`src/rtl/keypad_matrix_scanner_if.sv`:
```
// Keypad scanner signal bundle: row sense lines in, column drive and key events out.
// master = scanner side, slave = consumer/keypad side.
interface keypad_matrix_scanner_if #(
    parameter int ROWS = 4,
    parameter int COLS = 4
);
    localparam int KW = (ROWS * COLS > 1) ? $clog2(ROWS * COLS) : 1;

    logic [ROWS-1:0] row_in;
    logic [COLS-1:0] col_out;
    logic [KW-1:0]   key_code;
    logic            key_valid;
    logic            key_release;
    logic            key_held;
    logic            ghost;

    modport master (
        input  row_in,
        output col_out, key_code, key_valid, key_release, key_held, ghost
    );

    modport slave (
        output row_in,
        input  col_out, key_code, key_valid, key_release, key_held, ghost
    );
endinterface

```
`src/rtl/keypad_matrix_scanner.sv`:
```
// Matrix keypad scanner: one-hot column drive, debounced press/release, ghost
// rejection and optional typematic repeat. All outputs are registered.
module keypad_matrix_scanner #(
    parameter int ROWS           = 4,
    parameter int COLS           = 4,
    parameter int SETTLE_TICKS   = 20,
    parameter int DEBOUNCE_SCANS = 3,
    parameter int REPEAT_DELAY   = 0,
    parameter int REPEAT_RATE    = 8
) (
    input logic                     clk,
    input logic                     rst,
    keypad_matrix_scanner_if.master kp
);
    localparam int KW   = (ROWS * COLS > 1) ? $clog2(ROWS * COLS) : 1;
    localparam int CW   = $clog2(COLS);
    localparam int RW   = (ROWS > 1) ? $clog2(ROWS) : 1;
    localparam int SW   = $clog2(SETTLE_TICKS + 1);
    localparam int DW   = $clog2(DEBOUNCE_SCANS + 1);
    localparam int RMAX = (REPEAT_DELAY > REPEAT_RATE) ? REPEAT_DELAY : REPEAT_RATE;
    localparam int PW   = $clog2(RMAX + 1);

    localparam logic [SW-1:0] SETTLE_LAST = SW'(SETTLE_TICKS - 1);
    localparam logic [DW-1:0] DEB_MAX     = DW'(DEBOUNCE_SCANS);
    localparam logic [PW-1:0] REP_DLY     = PW'(REPEAT_DELAY);
    localparam logic [PW-1:0] REP_RATE    = PW'(REPEAT_RATE);
    localparam logic [CW-1:0] COL_LAST    = CW'(COLS - 1);

    typedef enum logic [1:0] {
        ST_SETTLE,
        ST_SAMPLE,
        ST_HOLD_SETTLE,
        ST_HOLD_SAMPLE
    } state_t;

    state_t          state_q, state_d;
    logic [SW-1:0]   set_cnt_q, set_cnt_d;
    logic [CW-1:0]   col_q, col_d;
    logic [COLS-1:0] col_out_q, col_out_d;
    logic [KW-1:0]   cand_q, cand_d;
    logic [RW-1:0]   row_q, row_d;
    logic [DW-1:0]   deb_q, deb_d;
    logic [PW-1:0]   rep_q, rep_d;
    logic            armed_q, armed_d;
    logic [KW-1:0]   key_code_q, key_code_d;
    logic            key_valid_q, key_valid_d;
    logic            key_release_q, key_release_d;
    logic            key_held_q, key_held_d;
    logic            ghost_q, ghost_d;

    int              n_ones;
    logic [RW-1:0]   hit_row;
    logic [KW-1:0]   code;
    logic [CW-1:0]   col_next;
    logic [DW-1:0]   cnt_n;
    logic [PW-1:0]   rep_n;

    // Row decode; hit_row is only meaningful when exactly one row is set.
    always_comb begin
        n_ones  = 0;
        hit_row = '0;
        for (int r = 0; r < ROWS; r++) begin
            if (kp.row_in[r]) begin
                n_ones  = n_ones + 1;
                hit_row = RW'(r);
            end
        end
        code     = KW'(int'(col_q) * ROWS + int'(hit_row));
        col_next = (col_q == COL_LAST) ? '0 : col_q + CW'(1);
    end

    always_comb begin
        state_d       = state_q;
        set_cnt_d     = set_cnt_q;
        col_d         = col_q;
        col_out_d     = col_out_q;
        cand_d        = cand_q;
        row_d         = row_q;
        deb_d         = deb_q;
        rep_d         = rep_q;
        armed_d       = armed_q;
        key_code_d    = key_code_q;
        key_held_d    = key_held_q;
        key_valid_d   = 1'b0;
        key_release_d = 1'b0;
        ghost_d       = 1'b0;
        cnt_n         = '0;
        rep_n         = '0;

        case (state_q)
            ST_SETTLE, ST_HOLD_SETTLE: begin
                if (set_cnt_q == SETTLE_LAST) begin
                    set_cnt_d = '0;
                    state_d   = (state_q == ST_SETTLE) ? ST_SAMPLE : ST_HOLD_SAMPLE;
                end else begin
                    set_cnt_d = set_cnt_q + SW'(1);
                end
            end

            ST_SAMPLE: begin
                state_d = ST_SETTLE;
                if (n_ones != 1) begin
                    ghost_d   = (n_ones > 1);
                    deb_d     = '0;
                    col_d     = col_next;
                    col_out_d = COLS'(1) << col_next;
                end else begin
                    // deb_q == 0 means no live candidate
                    if (deb_q != '0 && cand_q == code)
                        cnt_n = (deb_q == DEB_MAX) ? deb_q : deb_q + DW'(1);
                    else
                        cnt_n = DW'(1);
                    cand_d = code;
                    deb_d  = cnt_n;
                    if (cnt_n >= DEB_MAX) begin
                        key_code_d  = code;
                        row_d       = hit_row;
                        key_held_d  = 1'b1;
                        key_valid_d = 1'b1;
                        deb_d       = '0;
                        rep_d       = '0;
                        armed_d     = 1'b0;
                        state_d     = ST_HOLD_SETTLE;
                    end
                end
            end

            ST_HOLD_SAMPLE: begin
                state_d = ST_HOLD_SETTLE;
                if (kp.row_in[row_q]) begin
                    deb_d = '0;
                    if (REPEAT_DELAY != 0) begin
                        rep_n = (rep_q == '1) ? rep_q : rep_q + PW'(1);
                        rep_d = rep_n;
                        if (!armed_q && rep_n == REP_DLY) begin
                            key_valid_d = 1'b1;
                            armed_d     = 1'b1;
                            rep_d       = '0;
                        end else if (armed_q && rep_n == REP_RATE) begin
                            key_valid_d = 1'b1;
                            rep_d       = '0;
                        end
                    end
                end else begin
                    cnt_n = (deb_q == DEB_MAX) ? deb_q : deb_q + DW'(1);
                    deb_d = cnt_n;
                    if (cnt_n >= DEB_MAX) begin
                        key_release_d = 1'b1;
                        key_held_d    = 1'b0;
                        deb_d         = '0;
                        rep_d         = '0;
                        armed_d       = 1'b0;
                        col_d         = col_next;
                        col_out_d     = COLS'(1) << col_next;
                        state_d       = ST_SETTLE;
                    end
                end
            end

            default: begin
                state_d   = ST_SETTLE;
                set_cnt_d = '0;
                col_d     = '0;
                col_out_d = COLS'(1);
                deb_d     = '0;
            end
        endcase
    end

    always_ff @(posedge clk or posedge rst) begin
        if (rst) begin
            state_q       <= ST_SETTLE;
            set_cnt_q     <= '0;
            col_q         <= '0;
            col_out_q     <= COLS'(1);
            cand_q        <= '0;
            row_q         <= '0;
            deb_q         <= '0;
            rep_q         <= '0;
            armed_q       <= 1'b0;
            key_code_q    <= '0;
            key_valid_q   <= 1'b0;
            key_release_q <= 1'b0;
            key_held_q    <= 1'b0;
            ghost_q       <= 1'b0;
        end else begin
            state_q       <= state_d;
            set_cnt_q     <= set_cnt_d;
            col_q         <= col_d;
            col_out_q     <= col_out_d;
            cand_q        <= cand_d;
            row_q         <= row_d;
            deb_q         <= deb_d;
            rep_q         <= rep_d;
            armed_q       <= armed_d;
            key_code_q    <= key_code_d;
            key_valid_q   <= key_valid_d;
            key_release_q <= key_release_d;
            key_held_q    <= key_held_d;
            ghost_q       <= ghost_d;
        end
    end

    assign kp.col_out     = col_out_q;
    assign kp.key_code    = key_code_q;
    assign kp.key_valid   = key_valid_q;
    assign kp.key_release = key_release_q;
    assign kp.key_held    = key_held_q;
    assign kp.ghost       = ghost_q;
endmodule

```
`src/flat_wrapper.sv`:
```
// flat-port wrapper written by rule: the top's interface ports become plain ports
module keypad_matrix_scanner_flat 
#(
    parameter int ROWS           = 4,
    parameter int COLS           = 4,
    parameter int SETTLE_TICKS   = 20,
    parameter int DEBOUNCE_SCANS = 3,
    parameter int REPEAT_DELAY   = 0,
    parameter int REPEAT_RATE    = 8
)
  (clk, rst, kp_row_in, kp_col_out, kp_key_code, kp_key_valid, kp_key_release, kp_key_held, kp_ghost);
  keypad_matrix_scanner_if #(.ROWS(ROWS), .COLS(COLS)) kp_i ();
  input logic clk;
  input logic rst;
  input wire logic [$bits(kp_i.row_in)-1:0] kp_row_in;
  output wire logic [$bits(kp_i.col_out)-1:0] kp_col_out;
  output wire logic [$bits(kp_i.key_code)-1:0] kp_key_code;
  output wire logic [$bits(kp_i.key_valid)-1:0] kp_key_valid;
  output wire logic [$bits(kp_i.key_release)-1:0] kp_key_release;
  output wire logic [$bits(kp_i.key_held)-1:0] kp_key_held;
  output wire logic [$bits(kp_i.ghost)-1:0] kp_ghost;
  assign kp_i.row_in = kp_row_in;
  assign kp_col_out = kp_i.col_out;
  assign kp_key_code = kp_i.key_code;
  assign kp_key_valid = kp_i.key_valid;
  assign kp_key_release = kp_i.key_release;
  assign kp_key_held = kp_i.key_held;
  assign kp_ghost = kp_i.ghost;
  keypad_matrix_scanner #(.ROWS(ROWS), .COLS(COLS), .SETTLE_TICKS(SETTLE_TICKS), .DEBOUNCE_SCANS(DEBOUNCE_SCANS), .REPEAT_DELAY(REPEAT_DELAY), .REPEAT_RATE(REPEAT_RATE)) u_core (.clk(clk), .rst(rst), .kp(kp_i));
endmodule
```
`config.mk`:
```
export PLATFORM = ihp-sg13g2
export DESIGN_NAME = keypad_matrix_scanner_flat
export DESIGN_NICKNAME = d
export VERILOG_FILES = /design/src/rtl/keypad_matrix_scanner_if.sv /design/src/rtl/keypad_matrix_scanner.sv /design/src/flat_wrapper.sv
export SDC_FILE = /design/constraint.sdc
export NUM_CORES = 1
export LEC_CHECK = 0
export BUFFER_PORTS_ARGS = -buffer_cell sg13g2_buf_2
export CORE_UTILIZATION = 53
export CTS_CLUSTER_SIZE = 5
export DETAILED_ROUTE_END_ITERATION = 10
export HOLD_SLACK_MARGIN = 0.02
export PLACE_DENSITY = 0.77
export SLEW_MARGIN = 20
export SYNTH_ARGS = -nofsm -noshare
export SYNTH_HDL_FRONTEND = slang
export SYNTH_SLANG_ARGS = --single-unit
```
`constraint.sdc`:
```
create_clock -name clk -period 1.8 [get_ports clk]
set_clock_uncertainty 0.05 [all_clocks]
set_input_delay 0.27 -clock clk [delete_from_list [all_inputs] [get_ports clk]]
set_output_delay 0.27 -clock clk [all_outputs]
set_load 0.01 [all_outputs]
```
`ihp-sg13g2_excerpts/config.mk`:
```
# From ihp-sg13g2/config.mk (excerpt)
# The design's config.mk overrides what is set with ?=.
export DONT_USE_CELLS += \
sg13g2_lgcp_1 \
sg13g2_sighold \
sg13g2_slgcp_1 \
sg13g2_dfrbp_2
export IO_PLACER_V ?= Metal2
export IO_PLACER_H ?= Metal3
export MIN_ROUTING_LAYER    ?= Metal2
export MAX_ROUTING_LAYER    ?= Metal5
```
`ihp-sg13g2_excerpts/tech.lef`:
```
# From ihp-sg13g2/lef/sg13g2_tech.lef (excerpt)
LAYER Metal1
  TYPE ROUTING ;
  DIRECTION HORIZONTAL ;
  PITCH 0.42 ;
  WIDTH 0.16 ;
END Metal1
LAYER Metal2
  TYPE ROUTING ;
  DIRECTION VERTICAL ;
  PITCH 0.48 ;
  WIDTH 0.20 ;
END Metal2
LAYER Metal3
  TYPE ROUTING ;
  DIRECTION HORIZONTAL ;
  PITCH 0.42 ;
  WIDTH 0.20 ;
END Metal3
LAYER Metal4
  TYPE ROUTING ;
  DIRECTION VERTICAL ;
  PITCH 0.48 ;
  WIDTH 0.20 ;
END Metal4
LAYER Metal5
  TYPE ROUTING ;
  DIRECTION HORIZONTAL ;
  PITCH 0.42 ;
  WIDTH 0.20 ;
END Metal5
# From ihp-sg13g2/lef/sg13g2_stdcell.lef (excerpt)
SITE CoreSite
  CLASS CORE ;
  SIZE 0.48 BY 3.78 ;
END CoreSite
```
`ihp-sg13g2_excerpts/setRC.tcl`:
```
# From ihp-sg13g2/setRC.tcl (excerpt)
# kohm/um and pF/um, for estimates until the routed wires are extracted.
set_layer_rc -layer Metal2 -resistance 2.53519E-03 -capacitance 1.69121E-04
set_layer_rc -layer Metal3 -resistance 1.54329E-03 -capacitance 1.82832E-04
set_layer_rc -layer Metal4 -resistance 6.31424E-04 -capacitance 1.66454E-04
set_layer_rc -layer Metal5 -resistance 6.84051E-04 -capacitance 8.57431E-05
set_wire_rc -signal -resistance 2.07259E-03 -capacitance 1.73072E-04
set_wire_rc -clock -resistance 2.48603E-03 -capacitance 1.44812E-04
```
`ihp-sg13g2_excerpts/cells.lib`:
```
/* Parts of the Liberty data used for synthesis and timing (excerpt, values as in the source). It
   holds, for a selection of cell families, the type with the most total area after synthesis (run
   1). It also covers part of the worst setup path after layout (run 1). Delay tables are given for
   some arcs of that path, cut to the rows and columns near its slews and loads. Where several
   tables fit an arc's edges, the slowest sets its delay; tables that set no delay on this path are
   left out. Other cells, attributes and tables are omitted. */
/* ihp-sg13g2/lib/sg13g2_stdcell_typ_1p20V_25C.lib */
library (sg13g2_stdcell_typ_1p20V_25C) {
  delay_model : table_lookup;
  capacitive_load_unit (1,pf);
  leakage_power_unit : "1pW";
  time_unit : "1ns";
  voltage_unit : "1V";
  input_threshold_pct_fall : 50;
  input_threshold_pct_rise : 50;
  nom_temperature : 25;
  nom_voltage : 1.2;
  output_threshold_pct_fall : 50;
  output_threshold_pct_rise : 50;
  slew_lower_threshold_pct_fall : 20;
  slew_lower_threshold_pct_rise : 20;
  slew_upper_threshold_pct_fall : 80;
  slew_upper_threshold_pct_rise : 80;
  operating_conditions (sg13g2_stdcell_typ_1p20V_25C) {
    process : 1;
    temperature : 25;
    voltage : 1.2;
  }
  lu_table_template (TIMING_DELAY_7x7ds1) {
    variable_1 : input_net_transition;
    variable_2 : total_output_net_capacitance;
  }
  cell (sg13g2_buf_1) {
    area : 7.2576;
    pin (X) {
      direction : "output";
      function : "A";
      timing () {
        related_pin : "A";
        timing_sense : positive_unate;
        timing_type : combinational;
        cell_fall (TIMING_DELAY_7x7ds1) {
          index_1 ("0.174, 0.3294");
          index_2 ("0.001, 0.0234, 0.039");
          values ( \
            "0.105421, 0.163464, 0.198522", \
            "0.132725, 0.194589, 0.229552" \
          );
        }
      }
    }
    pin (A) {
      direction : "input";
      capacitance : 0.00226339;
    }
  }
  cell (sg13g2_dfrbpq_1) {
    area : 48.9888;
    cell_leakage_power : 510.516;
    pin (Q) {
      direction : "output";
      function : "IQ";
      timing () {
        related_pin : "CLK";
        timing_sense : non_unate;
        timing_type : rising_edge;
        cell_rise (TIMING_DELAY_7x7ds1) {
          index_1 ("0.0186, 0.0966");
          index_2 ("0.0234, 0.039, 0.0648");
          values ( \
            "0.221556, 0.264872, 0.336742", \
            "0.259702, 0.303134, 0.374646" \
          );
        }
      }
    }
    pin (CLK) {
      direction : "input";
      capacitance : 0.00276968;
    }
    pin (D) {
      direction : "input";
      capacitance : 0.00141962;
    }
    pin (RESET_B) {
      direction : "input";
      capacitance : 0.00508666;
    }
    ff (IQ,IQN) {
      clear : "RESET_B'";
      clocked_on : "CLK";
      next_state : "D";
    }
  }
  cell (sg13g2_mux2_1) {
    area : 18.144;
    cell_leakage_power : 246.339;
    pin (X) {
      direction : "output";
      function : "(!S*A0)+(S*A1)";
      timing () {
        related_pin : "S";
        timing_sense : negative_unate;
        timing_type : combinational;
        when : "(A0 * !A1)";
        cell_rise (TIMING_DELAY_7x7ds1) {
          index_1 ("0.0186, 0.0966");
          index_2 ("0.001, 0.0234, 0.039");
          values ( \
            "0.115562, 0.184804, 0.228487", \
            "0.148863, 0.218209, 0.261906" \
          );
        }
      }
    }
    pin (A0) {
      direction : "input";
      capacitance : 0.00278055;
    }
    pin (A1) {
      direction : "input";
      capacitance : 0.00288461;
    }
    pin (S) {
      direction : "input";
      capacitance : 0.00505031;
    }
  }
  cell (sg13g2_nand4_1) {
    area : 10.8864;
    pin (Y) {
      direction : "output";
      function : "!(A*B*C*D)";
      timing () {
        related_pin : "C";
        timing_sense : negative_unate;
        timing_type : combinational;
        cell_fall (TIMING_DELAY_7x7ds1) {
          index_1 ("0.174, 0.3294, 0.6408");
          index_2 ("0.001, 0.0234");
          values ( \
            "0.122763, 0.31317", \
            "0.149237, 0.359991", \
            "0.184844, 0.43981" \
          );
        }
      }
    }
    pin (A) {
      direction : "input";
      capacitance : 0.00287103;
    }
    pin (B) {
      direction : "input";
      capacitance : 0.00301034;
    }
    pin (C) {
      direction : "input";
      capacitance : 0.00302907;
    }
    pin (D) {
      direction : "input";
      capacitance : 0.00299934;
    }
  }
  cell (sg13g2_xnor2_1) {
    area : 14.5152;
    cell_leakage_power : 194.767;
    pin (Y) {
      direction : "output";
      function : "!(A^B)";
    }
    pin (A) {
      direction : "input";
      capacitance : 0.00562179;
    }
    pin (B) {
      direction : "input";
      capacitance : 0.00508831;
    }
  }
  cell (sg13g2_xor2_1) {
    area : 14.5152;
    pin (X) {
      direction : "output";
      function : "(A^B)";
      timing () {
        related_pin : "A";
        timing_sense : non_unate;
        timing_type : combinational;
        cell_fall (TIMING_DELAY_7x7ds1) {
          index_1 ("0.0966, 0.174");
          index_2 ("0.001, 0.0234, 0.039");
          values ( \
            "0.0733045, 0.176361, 0.240873", \
            "0.0923282, 0.208669, 0.275815" \
          );
        }
      }
    }
    pin (A) {
      direction : "input";
      capacitance : 0.00574527;
    }
    pin (B) {
      direction : "input";
      capacitance : 0.00513561;
    }
  }
}
```
**The excerpt's cells in the synthesized netlist (run 1)**

Cells by type:

| cell | count | area of all instances (µm²) |
|---|---|---|
| dfrbpq_1 | 27 | 1322.7 |
| mux2_1 | 12 | 217.7 |
| xnor2_1 | 5 | 72.6 |
| xor2_1 | 5 | 72.6 |
| nand4_1 | 2 | 21.8 |
| other types (23) | 66 | 682.1 |
| all cells | 117 | 2389.5 |

**Cell delays on the worst setup path of the routed design (run 1)**

Extracted parasitics: loads include the wires, and delays are computed at the effective capacitance, not at the whole load.

- Path kind: register -> register
- Clock arrival at the launching flip-flop: 0.2118 ns

Arc by arc:

| cell | timing arc | transitions | input wire delay (ns) | input slew (ns) | fanout | output load (pF) | arc delay (ns) | arrival at the output (ns) |
|---|---|---|---|---|---|---|---|---|
| dfrbpq_1 | CLK to Q | rise to rise | 0.0000 | 0.0702 | 8 | 0.0415 | 0.2968 | 0.5086 |
| xor2_1 | A to X | rise to fall | 0.0007 | 0.1732 | 1 | 0.0076 | 0.1262 | 0.6356 |
| nor4_2 | B to Y | fall to rise | 0.0001 | 0.0778 | 4 | 0.0173 | 0.2238 | 0.8595 |
| nand4_1 | C to Y | rise to fall | 0.0001 | 0.2014 | 3 | 0.0158 | 0.2557 | 1.1153 |
| buf_1 | A to X | fall to fall | 0.0001 | 0.2110 | 4 | 0.0187 | 0.1584 | 1.2738 |
| mux2_1 | S to X | fall to rise | 0.0001 | 0.0695 | 1 | 0.0020 | 0.1404 | 1.4143 |

- Data arrival time: 1.4143 ns
- Data required time: 1.8500 ns
- Setup slack: 0.4357 ns

==> results of run 1 <==
## state kept, by name (all words and copies together) (netlist names)
register and cells:
u_core.kp.ghost 1, u_core.kp.key_held 1, u_core.kp.key_code 4, u_core.kp.key_valid 1
u_core.state_q 2, u_core.deb_q 2, u_core.set_cnt_q 5, u_core.col_q 2
u_core.cand_q 4, u_core.kp.key_release 1, u_core.kp.col_out 4
## cell type report
class	count	area, um^2	share of cell area, %
clock buffers	5	45.36	1.776
repair buffers	25	212.3	8.310
clock inverters	1	5.443	0.2131
inverters	8	43.55	1.705
flip-flops and latches	27	1323	51.78
multi-input cells	77	925.3	36.22
## Yosys cell counts
master	number	area share (%)
sg13g2_a22oi_1	2	0.91
sg13g2_buf_4	3	1.8
sg13g2_nand2b_1	4	1.5
sg13g2_xnor2_1	5	3.0
sg13g2_mux4_1	1	1.6
sg13g2_nand4_1	2	0.91
sg13g2_nor4_2	1	0.91
sg13g2_a21oi_2	1	0.61
sg13g2_o21ai_1	6	2.3
sg13g2_nor3_1	2	0.76
sg13g2_buf_2	1	0.38
sg13g2_nor3_2	2	1.4
sg13g2_nand3_1	2	0.76
sg13g2_dfrbpq_1	27	55
sg13g2_nor2b_2	1	0.53
sg13g2_inv_1	8	1.8
sg13g2_buf_16	1	1.9
sg13g2_a221oi_1	1	0.61
sg13g2_and2_1	2	0.76
sg13g2_nor2_1	6	1.8
sg13g2_mux2_1	12	9.1
sg13g2_xor2_1	5	3.0
sg13g2_nand2_1	8	2.4
sg13g2_a21oi_1	4	1.5
sg13g2_and3_1	2	1.1
sg13g2_or2_2	1	0.46
sg13g2_nor2_2	1	0.46
sg13g2_nor2b_1	6	2.3
## worst max-delay path: cells and delay by family (launching register included)
kind,cells,cell delay [ns]
xor+xnor,1,0.13
simple gates,2,0.48
buf+inv,1,0.16
mux,1,0.14
flops,1,0.30
## power by group
| group | internal, mW | total [mW] | switching, mW |
|---|---|---|---|
| sequential | 0.813 | 0.822 | 0.00913 |
| combinational | 0.0293 | 0.0649 | 0.0356 |
| clock | 0.0576 | 0.179 | 0.121 |
## final timing paths
kind	from	endpoint	cells after the start	slack, ns
worst min register to register	u_core.set_cnt_q[0]	u_core.set_cnt_q[0]	1	0.25
worst max register to register	u_core.col_q[1]	u_core.kp.key_code[3]	5	0.44
worst min-delay path	u_core.set_cnt_q[0]	u_core.set_cnt_q[0]	1	0.25
max in group asynchronous	rst	u_core.kp.key_code[1]	4	0.98
worst max-delay path	u_core.col_q[1]	u_core.kp.key_code[3]	5	0.44
min in group asynchronous	rst	u_core.col_q[0]	2	0.29
## per-stage QoR
stage,total power [mW],utilization [%],hold WS (ns),cell area [um^2]
after CTS,1.072,59.59,0.2553,2555
after global routing,1.098,59.59,0.2701,2555
after global placement,0.9008,58.40,0.2204,2504
after floorplan,0.8865,-,0.2084,2390
after detailed placement,0.9025,58.40,0.2290,2504
final,1.066,59.59,0.2510,2555
## kinds of logic (layout without fill, tap and decap cells)
| kind of cell | count (synthesis) | after routing | share of synthesized area (%) |
|---|---|---|---|
| simple gates | 40 | 40 | 16.02 |
| buf+inv | 13 | 39 | 5.923 |
| xor+xnor | 10 | 10 | 6.075 |
| flops | 27 | 27 | 55.35 |
| compound gates | 14 | 14 | 5.920 |
| mux | 13 | 13 | 10.71 |
## layer usage
layer	global-route usage (%)	vias to the layer above
Metal4	0	0
Metal3	7.091	11
Metal2	13.13	385
Metal5	0	-
Metal1	-	467
==> impl_summary.md, run 1 <==
Status
The flow ran to the end, and the final reports show no timing, DRC or antenna violations.

GRT
Entering global routing, the biggest net connects 9 pins. The number of global-route vias before repair is 876. The initial antenna violation count is 0. Global routing finished with a remaining overflow of 0.

The first global-routing pass estimated 5421 um of wire. Global routing used 4.843% of the available tracks.

Cells and area
Excluding fillers, the count of instances in the completed layout stands at 143. Counting the fill cells in the layout gives 225. The net count of the finished layout is 150. In the layout the commonest cells are sg13g2_dfrbpq_1 (27), sg13g2_buf_2 (22), sg13g2_mux2_1 (12), sg13g2_inv_1 (9). The leading cell type in the layout, fill and taps excluded is sg13g2_dfrbpq_1.

0 antenna diodes ended up in the layout. The area growth from synthesis to final layout is 6.910%. In the final layout, the share of cells above drive strength 1 is 20.28%.

Timing
Setup slack closes at 0.4357 ns. The worst pin sits at a relative slew slack of 91.58%. The number of max-fanout violations in the final report is 0. The number of max-slew violations in the final report is 0. Setup repair after global routing left no endpoint under its margin. After routing, the total negative slack on setup checks comes to 0 ns. Setup violations remaining at the end of the flow were counted as 0. Dividing the final minimum period by the clock period gives 75.79%. The maximum clock frequency is 0.7330 GHz.

For the pin with the worst max-slew slack, the measured transition is 0.2110 ns. The number of hold violations in the final report is 0. The final period demand of the worst path is 1.364 ns.

Floorplan
The floorplan has 17 rows. The die extent in y is 102.1 um. The core region is 4287 um^2.

The I/O pin total is 18. The initial utilization of the core area, before any placement, comes to 55.73%. The die is 102.1 um wide.

The die footprint is 10,430 um^2. Tap insertion was completed with 0 tapcells.

Clocking
The post-CTS setup buffer count is 0. The buffer depth of the longest clock path is 2. The sink count of the clock tree is 27. The cts-stage hold buffer count is 0.

The tree is rooted in a sg13g2_buf_2. The total clock buffers created by CTS is 5. Clock-pin slew was measured on the worst setup and hold paths at 0.07 ns. The CTS tree is built.

Once the clock tree was built, the resizer swapped 0 gates to a different size. The source-to-sink clock delay at the later pin of the worst-skew pair is 0.22 ns. The clock tree synthesis step divided the H-tree into 2 levels.

Drt
The count of nets left with antenna violations once routing finished came out at 0. Before antenna repair, the detailed router went through 4 iterations. After detailed routing, the Metal4 layer carries 42 um of wire.

The routed wire length on Metal3 is 1429 um. The number of violations reported at the end of detailed-routing iteration 0 is 24. The routed layout has 863 vias. After detailed routing, the average wire length per cell comes to 23.10 um. The routed design has 3304 um of wire. The wire length the detailed router placed on Metal2 is 1832 um. In this run the top signal layer used is Metal4. The remaining design rule violation count is 0.

In the routed layout, each cell is associated on average with a via count of 6.035.

Logic synthesis
The register area share after synthesis is 55.35%. For this run, the number of Yosys warnings is 1. The number of nets in the synthesized netlist is 123. In this run the cell area of the synthesized design comes to 2390 um^2. The cell count after synthesis came out at 117. After synthesis the netlist holds a flip-flop and latch count of 27.

After synthesis, the mean cell area works out to 20.42 um^2. In this run, distinct cell masters in the synthesized netlist total 28.

Placed design
The post-detailed-placement half-perimeter wirelength is 2529 um. The last weighted congestion value of the routability-driven placer is 0.4845. The count of port buffers added during placement is 17.

The count of placed standard cells including taps is 137. The post-placement worst setup slack is 0.3127 ns.

Hold path
The class of the tightest hold or removal check is reg -> reg.

Critical path
The slowest stage of the critical path is the sg13g2_dfrbpq_1 cell. At the worst endpoint, the required time is 1.85 ns. The delay of the slowest cell on the worst path is 0.30 ns. The maximum fanout along the worst path is 8. The worst setup path is captured at a register. The critical path is of the reg -> reg type. Traced cell by cell, the critical path runs through xor2_1, nor4_2, nand4_1, buf_1, mux2_1.

The worst setup path is launched from a register. The critical path arrival is 1.41 ns.

Pwr
The ratio of total power to cell area is 417.2 nW/um^2. The worst supply voltage drop on vdd is 5.862 mV. The leakage power figure is 120.5 nW.

Job
The max-cap violation count is 0.
No activity file was read; power rests on OpenSTA's default activity.
==> run 2: changes to the inputs <==
- CORE_UTILIZATION: 53 -> 51
- PLACE_DENSITY: 0.77 -> 0.78
- clock period: 1.8 -> 1.21 ns (I/O delays scaled with it)
==> run 2 against run 1 <==
Net effect:
- cell count increased by 4.2%
- non-clock buffer count grew 6
- final area is 2.2% higher
- clock power is 43% higher
- wire length increased by 3.0%
- worst hold slack lost 0.019 ns
- utilization about the same
- die area is 2.6% higher
- fmax rose by 21%
- power is 48% higher
- via count up 2.2%
- combinational power up 53%
- critical path type unchanged
- critical endpoint is now u_core.kp.key_code[2]
- largest cell class unchanged
- highest routed layer is now Metal5
==> impl_summary.md, run 2 (synthesized netlist as in run 1, its figures left out) <==
Status
The run finished with clean final reports.

GRT
The initial antenna violation count came to 0 (unchanged). The largest net degree at the start of global routing is 9 (unchanged). The number of global-route vias before repair came to 915 (+4.5%). The first-pass GRT wire length is 5623 um (+3.7%).

The total global routing overflow is 0 (unchanged). The all-layer global routing usage was 4.873% (+0.030 points).

Critical path
Walking the worst path, the cells encountered are nor2b_1, a221oi_1, nor4_2, nand4_1, buf_4, mux2_1. The type of the worst setup path is reg -> reg. The sum of buffers and inverters on the critical path is 1 (unchanged).

The critical path arrival is 1.17 ns (-0.24 ns). The cell family contributing the most delay on the critical path is simple AND/OR/NAND/NOR gates. The delay of the slowest cell on the worst path is 0.22 ns (-0.08 ns).

The maximum fanout along the worst path is 6 (-2). The cell with the biggest individual delay on the critical path is sg13g2_dfrbpq_2. The required arrival time at the worst endpoint is 1.25 ns (-0.60 ns). The kind of end point of the critical path is a register. The worst setup path is launched from a register.

Placed design
The last weighted congestion value of the routability-driven placer is 0.4355 (-10%). The post-placement worst setup slack is -0.01971 ns (-0.3324 ns). The post-detailed-placement half-perimeter wirelength is 2679 um (+6.0%). The count of placed standard cells including taps came to 143 (+4.4%). The count of port buffers added during placement is 17 (unchanged).

Timing
The relative slew slack is 91.77% (+0.19 points). The total negative slack for setup checks came to 0 ns (unchanged). The share of the clock period used by the worst path after layout is 93.35% (+18 points). The number of failing setup endpoints in the final timing report is 0 (unchanged). The maximum clock frequency is 0.8854 GHz (+21%). The transition time of the tightest slew-check pin is 0.2063 ns (-0.004677 ns).

The number of max-slew violations in the final report is 0 (unchanged). The worst-case hold slack came to 0.2320 ns (-0.01900 ns). The final period demand of the worst path came to 1.129 ns (-0.2348 ns). The number of max-fanout violations in the final report came to 0 (unchanged).

The least setup slack across all paths after layout is 0.08051 ns (-0.3552 ns). The number of hold violations in the final report is 0 (unchanged). Setup repair after global routing left no endpoint under its margin.

Drt
The number of violations reported at the end of detailed-routing iteration 0 was 53 (+120%). The overall routed net length was 3402 um (+3.0%). The number of vias after detailed routing is 882 (+2.2%). The remaining design rule violation count came to 0 (unchanged).

The count of nets left with antenna violations after detail routing came to 0 (unchanged). The routed length per instance is 22.83 um (-1.2%). The post-detailed-route via-to-cell ratio is 5.919 (-1.9%). The length of the first detailed-routing pass in iterations is 4 (unchanged).

Clocking
The buffer type at the clock tree root is sg13g2_buf_2. TritonCTS built the clock tree. The H-tree depth reported by CTS is 2 (unchanged). The post-CTS setup buffer count came to 0 (unchanged). The clock-pin slew reported for the worst setup and hold paths after clock tree synthesis came to 0.08 ns (about the same). The buffer depth of the longest clock path is 2 (unchanged). The total clock buffers created by CTS is 5 (unchanged). The source-to-sink clock delay at the later pin of the worst-skew pair was 0.21 ns (about the same). The sink count of the clock tree is 27 (unchanged).

The cts-stage hold buffer count was 0 (unchanged). The post-cts sizing count came to 0 (unchanged).

Cells and area
The share of post-route cells with drive strength above 1 is 22.15% (+1.9 points). The area used by multi-input combinational logic was 925.3 um^2 (unchanged). The number of antenna diodes is 0 (unchanged). The number of fillers in the final layout came to 237 (+5.3%). The number of flip-flops in the largest register was 5 (unchanged). The area used by sequential logic in the layout is 1328 um^2 (+0.41%).

The leading cell type in the layout, fill and taps excluded is sg13g2_dfrbpq_1. In the layout the commonest cells are sg13g2_dfrbpq_1 (24), sg13g2_buf_2 (22), sg13g2_buf_1 (13), sg13g2_mux2_1 (12), sg13g2_inv_1 (9). The register with the most flip-flops in the final layout is u_core.set_cnt_q. The number of nets in the layout is 156 (+4.0%). Compared with the post-synthesis result, the final layout area differs by 9.263%. The non-filler instance count after layout is 149 (+4.2%).

Pwr
The net switching component of the power is 0.2379 mW (+44%). The part of the power in registers is 77.5% (+0.4 points). The overall power after layout came to 1.581 mW (+48%). The clock network fraction of total power is 16.2% (-0.6 points). The ratio of total power to cell area is 605.4 nW/um^2 (+45%). The leakage power figure is 123.2 nW (+2.2%).

The worst supply voltage drop on vdd came to 2.563 mV (-56%). The switching share of total power is 15.05% (-0.50 points). The internal power consumption was 1.343 mW (+49%). The combinational fraction of design power is 6.3% (+0.2 points).

Floorplan
The placement row count is 17 (unchanged). The I/O pin total came to 18 (unchanged). The effective utilization at floorplan is 54.56% (-1.2 points). The width of the chip came to 103.5 um (+1.3%). The die extent in y was 103.5 um (+1.3%). The die footprint came to 10,700 um^2 (+2.6%). The core area was 4380 um^2 (+2.2%). The tap cell count is 0 (unchanged).

Job
The max-cap violation count is 0 (unchanged).

Hold path
The class of the tightest hold or removal check is in -> reg.
## run 2: changes by cell type in the layout (fill, tap and decap cells not counted)
cell             delta
sg13g2_dfrbpq_1     -3
sg13g2_dfrbpq_2     +3
sg13g2_buf_1        +5
sg13g2_buf_4        +1
## run 2: layout make-up
class	instances	area share (%)
Clock buffer	5	1.737
Clock inverter	1	0.2085
Inverter	8	1.668
Multi-Input combinational cell	77	35.44
Sequential cell	27	50.87
Timing Repair Buffer	31	10.08
## run 2: metal layers
metal   track usage (%)  wire [um]  up-vias
Metal5                0         27        -
Metal4                0        101        2
Metal3            7.032       1346       19
Metal2            13.30       1927      378
Metal1                -          -      483
## run 2: power by group through the flow
| stage | combinational, mW | clock, mW | sequential, mW |
|---|---|---|---|
| 5_1_grt | 0.110 | 0.299 | 1.22 |
| 4_1_cts | 0.0998 | 0.261 | 1.22 |
| 6_report | 0.0993 | 0.256 | 1.23 |
| 3_5_place_dp | 0.0998 | 0 | 1.25 |
| 2_1_floorplan | 0.0764 | 0 | 1.24 |
| 3_3_place_gp | 0.0968 | 0 | 1.24 |
## run 2: stage by stage
step	area, um^2	util (%)
final	2611	59.61
after global routing	2611	59.61
after CTS	2605	59.49
after detailed placement	2555	58.33
after global placement	2555	58.33
after floorplan	2390	-
## run 2: worst paths after layout
| kind | endpoint | depth (start not counted) | startpoint | slack, ns |
|---|---|---|---|---|
| setup / recovery | u_core.kp.key_code[2] | 6 | u_core.cand_q[1] | 0.08 |
| hold / removal | u_core.kp.ghost | 4 | kp_row_in[1] | 0.23 |
| setup reg to reg | u_core.kp.key_code[2] | 6 | u_core.cand_q[1] | 0.08 |
| hold reg to reg | u_core.set_cnt_q[0] | 1 | u_core.set_cnt_q[0] | 0.24 |
| max in group asynchronous | u_core.set_cnt_q[0] | 3 | rst | 0.57 |
| min in group asynchronous | u_core.cand_q[3] | 2 | rst | 0.26 |
## run 2: worst reg2reg max path: stages (launching register included)
cell,delay [ns]
sg13g2_dfrbpq_2,0.22
sg13g2_nor2b_1,0.10
sg13g2_a221oi_1,0.11
sg13g2_nor4_2,0.12
sg13g2_nand4_1,0.14
sg13g2_buf_4,0.13
sg13g2_mux2_1,0.14
==> run 3: changes to the inputs <==
- ABC_AREA: not set -> 1
- CELL_PAD_IN_SITES_DETAIL_PLACEMENT: not set -> 0
- CELL_PAD_IN_SITES_GLOBAL_PLACEMENT: not set -> 1
- CORE_UTILIZATION: 51 -> 40
- PLACE_DENSITY: 0.78 -> 0.77
==> run 3 against run 2 <==
Net effect:
- die area increased by 16%
- sequential power about the same
- area after synthesis decreased by 1.7%
- wire length increased by 11%
- power increased by 6.8%
- clock power increased by 30%
- critical endpoint is now u_core.set_cnt_q[4]
- highest routed layer is now Metal4
==> impl_summary.md, run 3 <==
Status
The run finished with clean final reports.

Logic synthesis
Among all flip-flop cells after synthesis, the most frequent one is sg13g2_dfrbpq_1. The number of cells produced by synthesis is 151 (+29%). The post-synthesis area per instance is 15.55 um^2 (-24%). The compound-gate portion of the synthesized area is 6.569% (+0.65 points). The xor-xnor portion of the synthesized cell area is 3.709% (-2.4 points). After synthesis, the largest family of logic cells by area is simple AND/OR/NAND/NOR gates. The summed instance area of the synthesized netlist was 2348 um^2 (-1.7%).

The register bit total from synthesis was 27 (unchanged). The register area share after synthesis was 56.34% (+0.98 points). The number of distinct standard cells referenced by the synthesized netlist came to 19 (-32%). Among all cell types in the netlist, the one instantiated most often is sg13g2_nand2_1. The net count after synthesis is 157 (+28%). By area the synthesized netlist is led by sg13g2_dfrbpq_1 (56%), sg13g2_nand2_1 (11%), sg13g2_inv_1 (5.3%).

The basic-gate share of the synthesized area counting and, or, nand and nor cells is 28.05% (+12 points). The fraction of synthesized cell area taken by the top area cell type was 56.34% (+0.98 points). The commonest cells after synthesis are sg13g2_nand2_1 (36), sg13g2_dfrbpq_1 (27), sg13g2_inv_1 (23). The proportion of synthesized area in mux cells was 0% (-11 points). The biggest area contributor in the post-synthesis netlist is sg13g2_dfrbpq_1. The count of warnings emitted by yosys came to 1 (unchanged).

Pwr
The clock network fraction of total power is 19.6% (+3.4 points). The part of the power in registers is 73.6% (-3.9 points). The combinational fraction of design power came to 6.8% (+0.5 points). The leakage power figure is 184.3 nW (+50%). The internal power consumption is 1.429 mW (+6.4%).

The net switching component of the power is 0.2601 mW (+9.3%). The worst supply voltage drop on vdd came to 3.140 mV (+23%). The switching share of total power is 15.40% (+0.35 points). The ratio of total power to cell area is 634.9 nW/um^2 (+4.9%).

Drt
The length of the first detailed-routing pass in iterations is 4 (unchanged). The overall routed net length is 3781 um (+11%). The number of violations reported at the end of detailed-routing iteration 0 came to 41 (-23%). The post-detailed-route via-to-cell ratio was 5.848 (-1.2%). The count of nets left with antenna violations after detail routing is 0 (unchanged). The remaining design rule violation count is 0 (unchanged). The wire length the detailed router placed on Metal2 came to 2061 um (+7.0%). The routed wire length on Metal3 is 1686 um (+25%).

The routed length per instance is 20.55 um (-10%). The number of vias after detailed routing is 1,076 (+22%). The routed length on Metal4 is 33 um (-67%).

Critical path
The cell with the biggest individual delay on the critical path is sg13g2_dfrbpq_1. The maximum fanout along the worst path is 7 (+1). The critical path is of the reg -> reg type. The type of origin of the critical path is a register. The critical path arrival is 1.08 ns (-0.09 ns). The delay of the slowest cell on the worst path is 0.25 ns (+0.03 ns). The worst setup path is captured at a register. Walking the worst path, the cells encountered are inv_1, nand3_1, nor2_1, a21oi_1, nor3_1. The required arrival time at the worst endpoint came to 1.22 ns (-0.03 ns).

Clocking
The sink count of the clock tree is 27 (unchanged). The cts-stage hold buffer count is 0 (unchanged). The buffer type at the clock tree root is sg13g2_buf_4.

The H-tree depth reported by CTS was 2 (unchanged). TritonCTS built the clock tree. The source-to-sink clock delay at the later pin of the worst-skew pair is 0.19 ns (-0.02 ns). The buffer depth of the longest clock path was 2 (unchanged). The total clock buffers created by CTS is 5 (unchanged). The post-cts sizing count is 0 (unchanged). The post-CTS setup buffer count is 0 (unchanged). The clock-pin slew reported for the worst setup and hold paths after clock tree synthesis is 0.05 ns (-0.03 ns).

Timing
The number of max-slew violations in the final report is 0 (unchanged). The final period demand of the worst path is 1.070 ns (-0.05912 ns). The transition time of the tightest slew-check pin is 0.2477 ns (+0.04138 ns). The relative slew slack is 90.12% (-1.7 points). The number of max-fanout violations in the final report is 0 (unchanged).

Setup repair after global routing left no endpoint under its margin. The total negative slack for setup checks is 0 ns (unchanged). The maximum clock frequency came to 0.9343 GHz (+5.5%). The number of hold violations in the final report is 0 (unchanged). The number of failing setup endpoints in the final timing report is 0 (unchanged). The share of the clock period used by the worst path after layout is 88.46% (-4.9 points).

The worst-case hold slack came to 0.2460 ns (+0.01401 ns).

Placed design
The count of port buffers added during placement came to 17 (unchanged). The post-detailed-placement half-perimeter wirelength is 2976 um (+11%). The count of placed standard cells including taps is 178 (+24%). The cell area after placement came to 2576 um^2 (+0.85%).

The last weighted congestion value of the routability-driven placer is 0.4704 (+8.0%).

GRT
The routing usage on Metal3 was 7.072% (+0.040 points). The number of global-route vias before repair is 1,103 (+21%). The all-layer global routing usage was 4.630% (-0.24 points). The largest net degree at the start of global routing is 9 (unchanged). The global routing Metal2 resource utilization is 12.06% (-1.2 points). Metal2 is the most crowded layer. The Metal4 track utilization from global routing is 0% (unchanged).

The initial antenna violation count was 0 (unchanged). The first-pass GRT wire length is 6494 um (+15%). The total global routing overflow is 0 (unchanged).

Cells and area
The largest register by flop count is u_core.set_cnt_q. The leading cell type in the layout, fill and taps excluded is sg13g2_nand2_1. Leaving out fill and tap cells, the most frequent cells in the layout are sg13g2_nand2_1 (36), sg13g2_dfrbpq_1 (27), sg13g2_inv_1 (24), sg13g2_buf_2 (18), sg13g2_nand3_1 (11). The number of antenna diodes came to 0 (unchanged). The core utilization of the finished layout is 48.53% (-11 points).

The final standard cell area without fillers is 2660 um^2 (+1.9%). The number of nets in the layout is 191 (+22%). The number of flip-flops in the largest register is 5 (unchanged). Compared with the post-synthesis result, the final layout area differs by 13.29%. The share of post-route cells with drive strength above 1 is 17.39% (-4.8 points).

The number of fillers in the final layout is 342 (+44%). The non-filler instance count after layout is 184 (+23%).

Floorplan
The width of the chip is 111.6 um (+7.9%). The I/O pin total is 18 (unchanged). The tap cell count is 0 (unchanged). The die footprint is 12,460 um^2 (+16%).

The effective utilization at floorplan is 42.83% (-12 points). The placement row count came to 19 (+2). The die extent in y is 111.6 um (+7.9%). The core area was 5481 um^2 (+25%).

Hold path
The class of the tightest hold or removal check is in -> async.

Job
The max-cap violation count is 0 (unchanged).
## run 3: cell count changes after synthesis, moves of 6 or more
cell / change
sg13g2_nand2_1: +28
sg13g2_a21oi_1: +6
sg13g2_inv_1: +15
sg13g2_mux2_1: -12
sg13g2_nand3_1: +9
## run 3: per-stage QoR
stage | setup WS [ns] | power [mW]
2_1_floorplan | 0.1932 | 1.329
3_3_place_gp | 0.07093 | 1.371
3_5_place_dp | 0.05419 | 1.374
4_1_cts | 0.1079 | 1.706
5_1_grt | 0.005131 | 1.748
6_report | 0.1396 | 1.689
## run 3: final timing paths
path / start / slack, ns / cells past startpoint / endpoint
min in group clk: u_core.kp.key_code[3] / 0.25 / 2 / u_core.kp.key_code[3]
worst min register to register: u_core.kp.key_code[3] / 0.25 / 2 / u_core.kp.key_code[3]
worst max register to register: u_core.state_q[0] / 0.14 / 5 / u_core.set_cnt_q[4]
worst max-delay path: u_core.state_q[0] / 0.14 / 5 / u_core.set_cnt_q[4]
max in group asynchronous: rst / 0.56 / 3 / u_core.cand_q[0]
worst min-delay path: rst / 0.25 / 2 / u_core.kp.col_out[1]
## run 3: area by class of cell
type	instances	area, um^2	area share [%]
flip-flops and latches	27	1323	49.73
multi-input cells	101	905.4	34.04
repair buffers	27	228.6	8.595
inverters	23	125.2	4.707
clock buffers	5	72.58	2.729
clock inverters	1	5.443	0.2046
## run 3: cell families (layout without fill, tap and decap cells)
| kind of cell | after synthesis | in the layout |
|---|---|---|
| AOI/OAI and AO/OA | 17 | 17 |
| xor gates and xnor gates | 6 | 6 |
| buffers and inverters | 23 | 56 |
| DFF | 27 | 27 |
| and+or+nand+nor | 78 | 78 |
## run 3: critical path: cells and delay by family, from the launching register on
kind | cells | cell delay [ns]
compound gates | 1 | 0.10
flops | 1 | 0.25
buf+inv | 1 | 0.13
simple gates | 3 | 0.40
## run 3: power groups by stage
| stage | Combinational [mW] | Sequential (mW) | Clock (mW) |
|---|---|---|---|
| finish | 0.114 | 1.24 | 0.332 |
| global route | 0.132 | 1.25 | 0.370 |
| CTS | 0.116 | 1.24 | 0.346 |
| detailed placement | 0.115 | 1.26 | 0 |
| global placement | 0.114 | 1.26 | 0 |
| floorplan | 0.0733 | 1.26 | 0 |
## run 3: metal layers
layer / part of all wire, % / vias up
Metal1: - / 572
Metal2: 55 / 494
Metal3: 45 / 10
Metal4: 0.87 / 0
Metal5: 0 / -
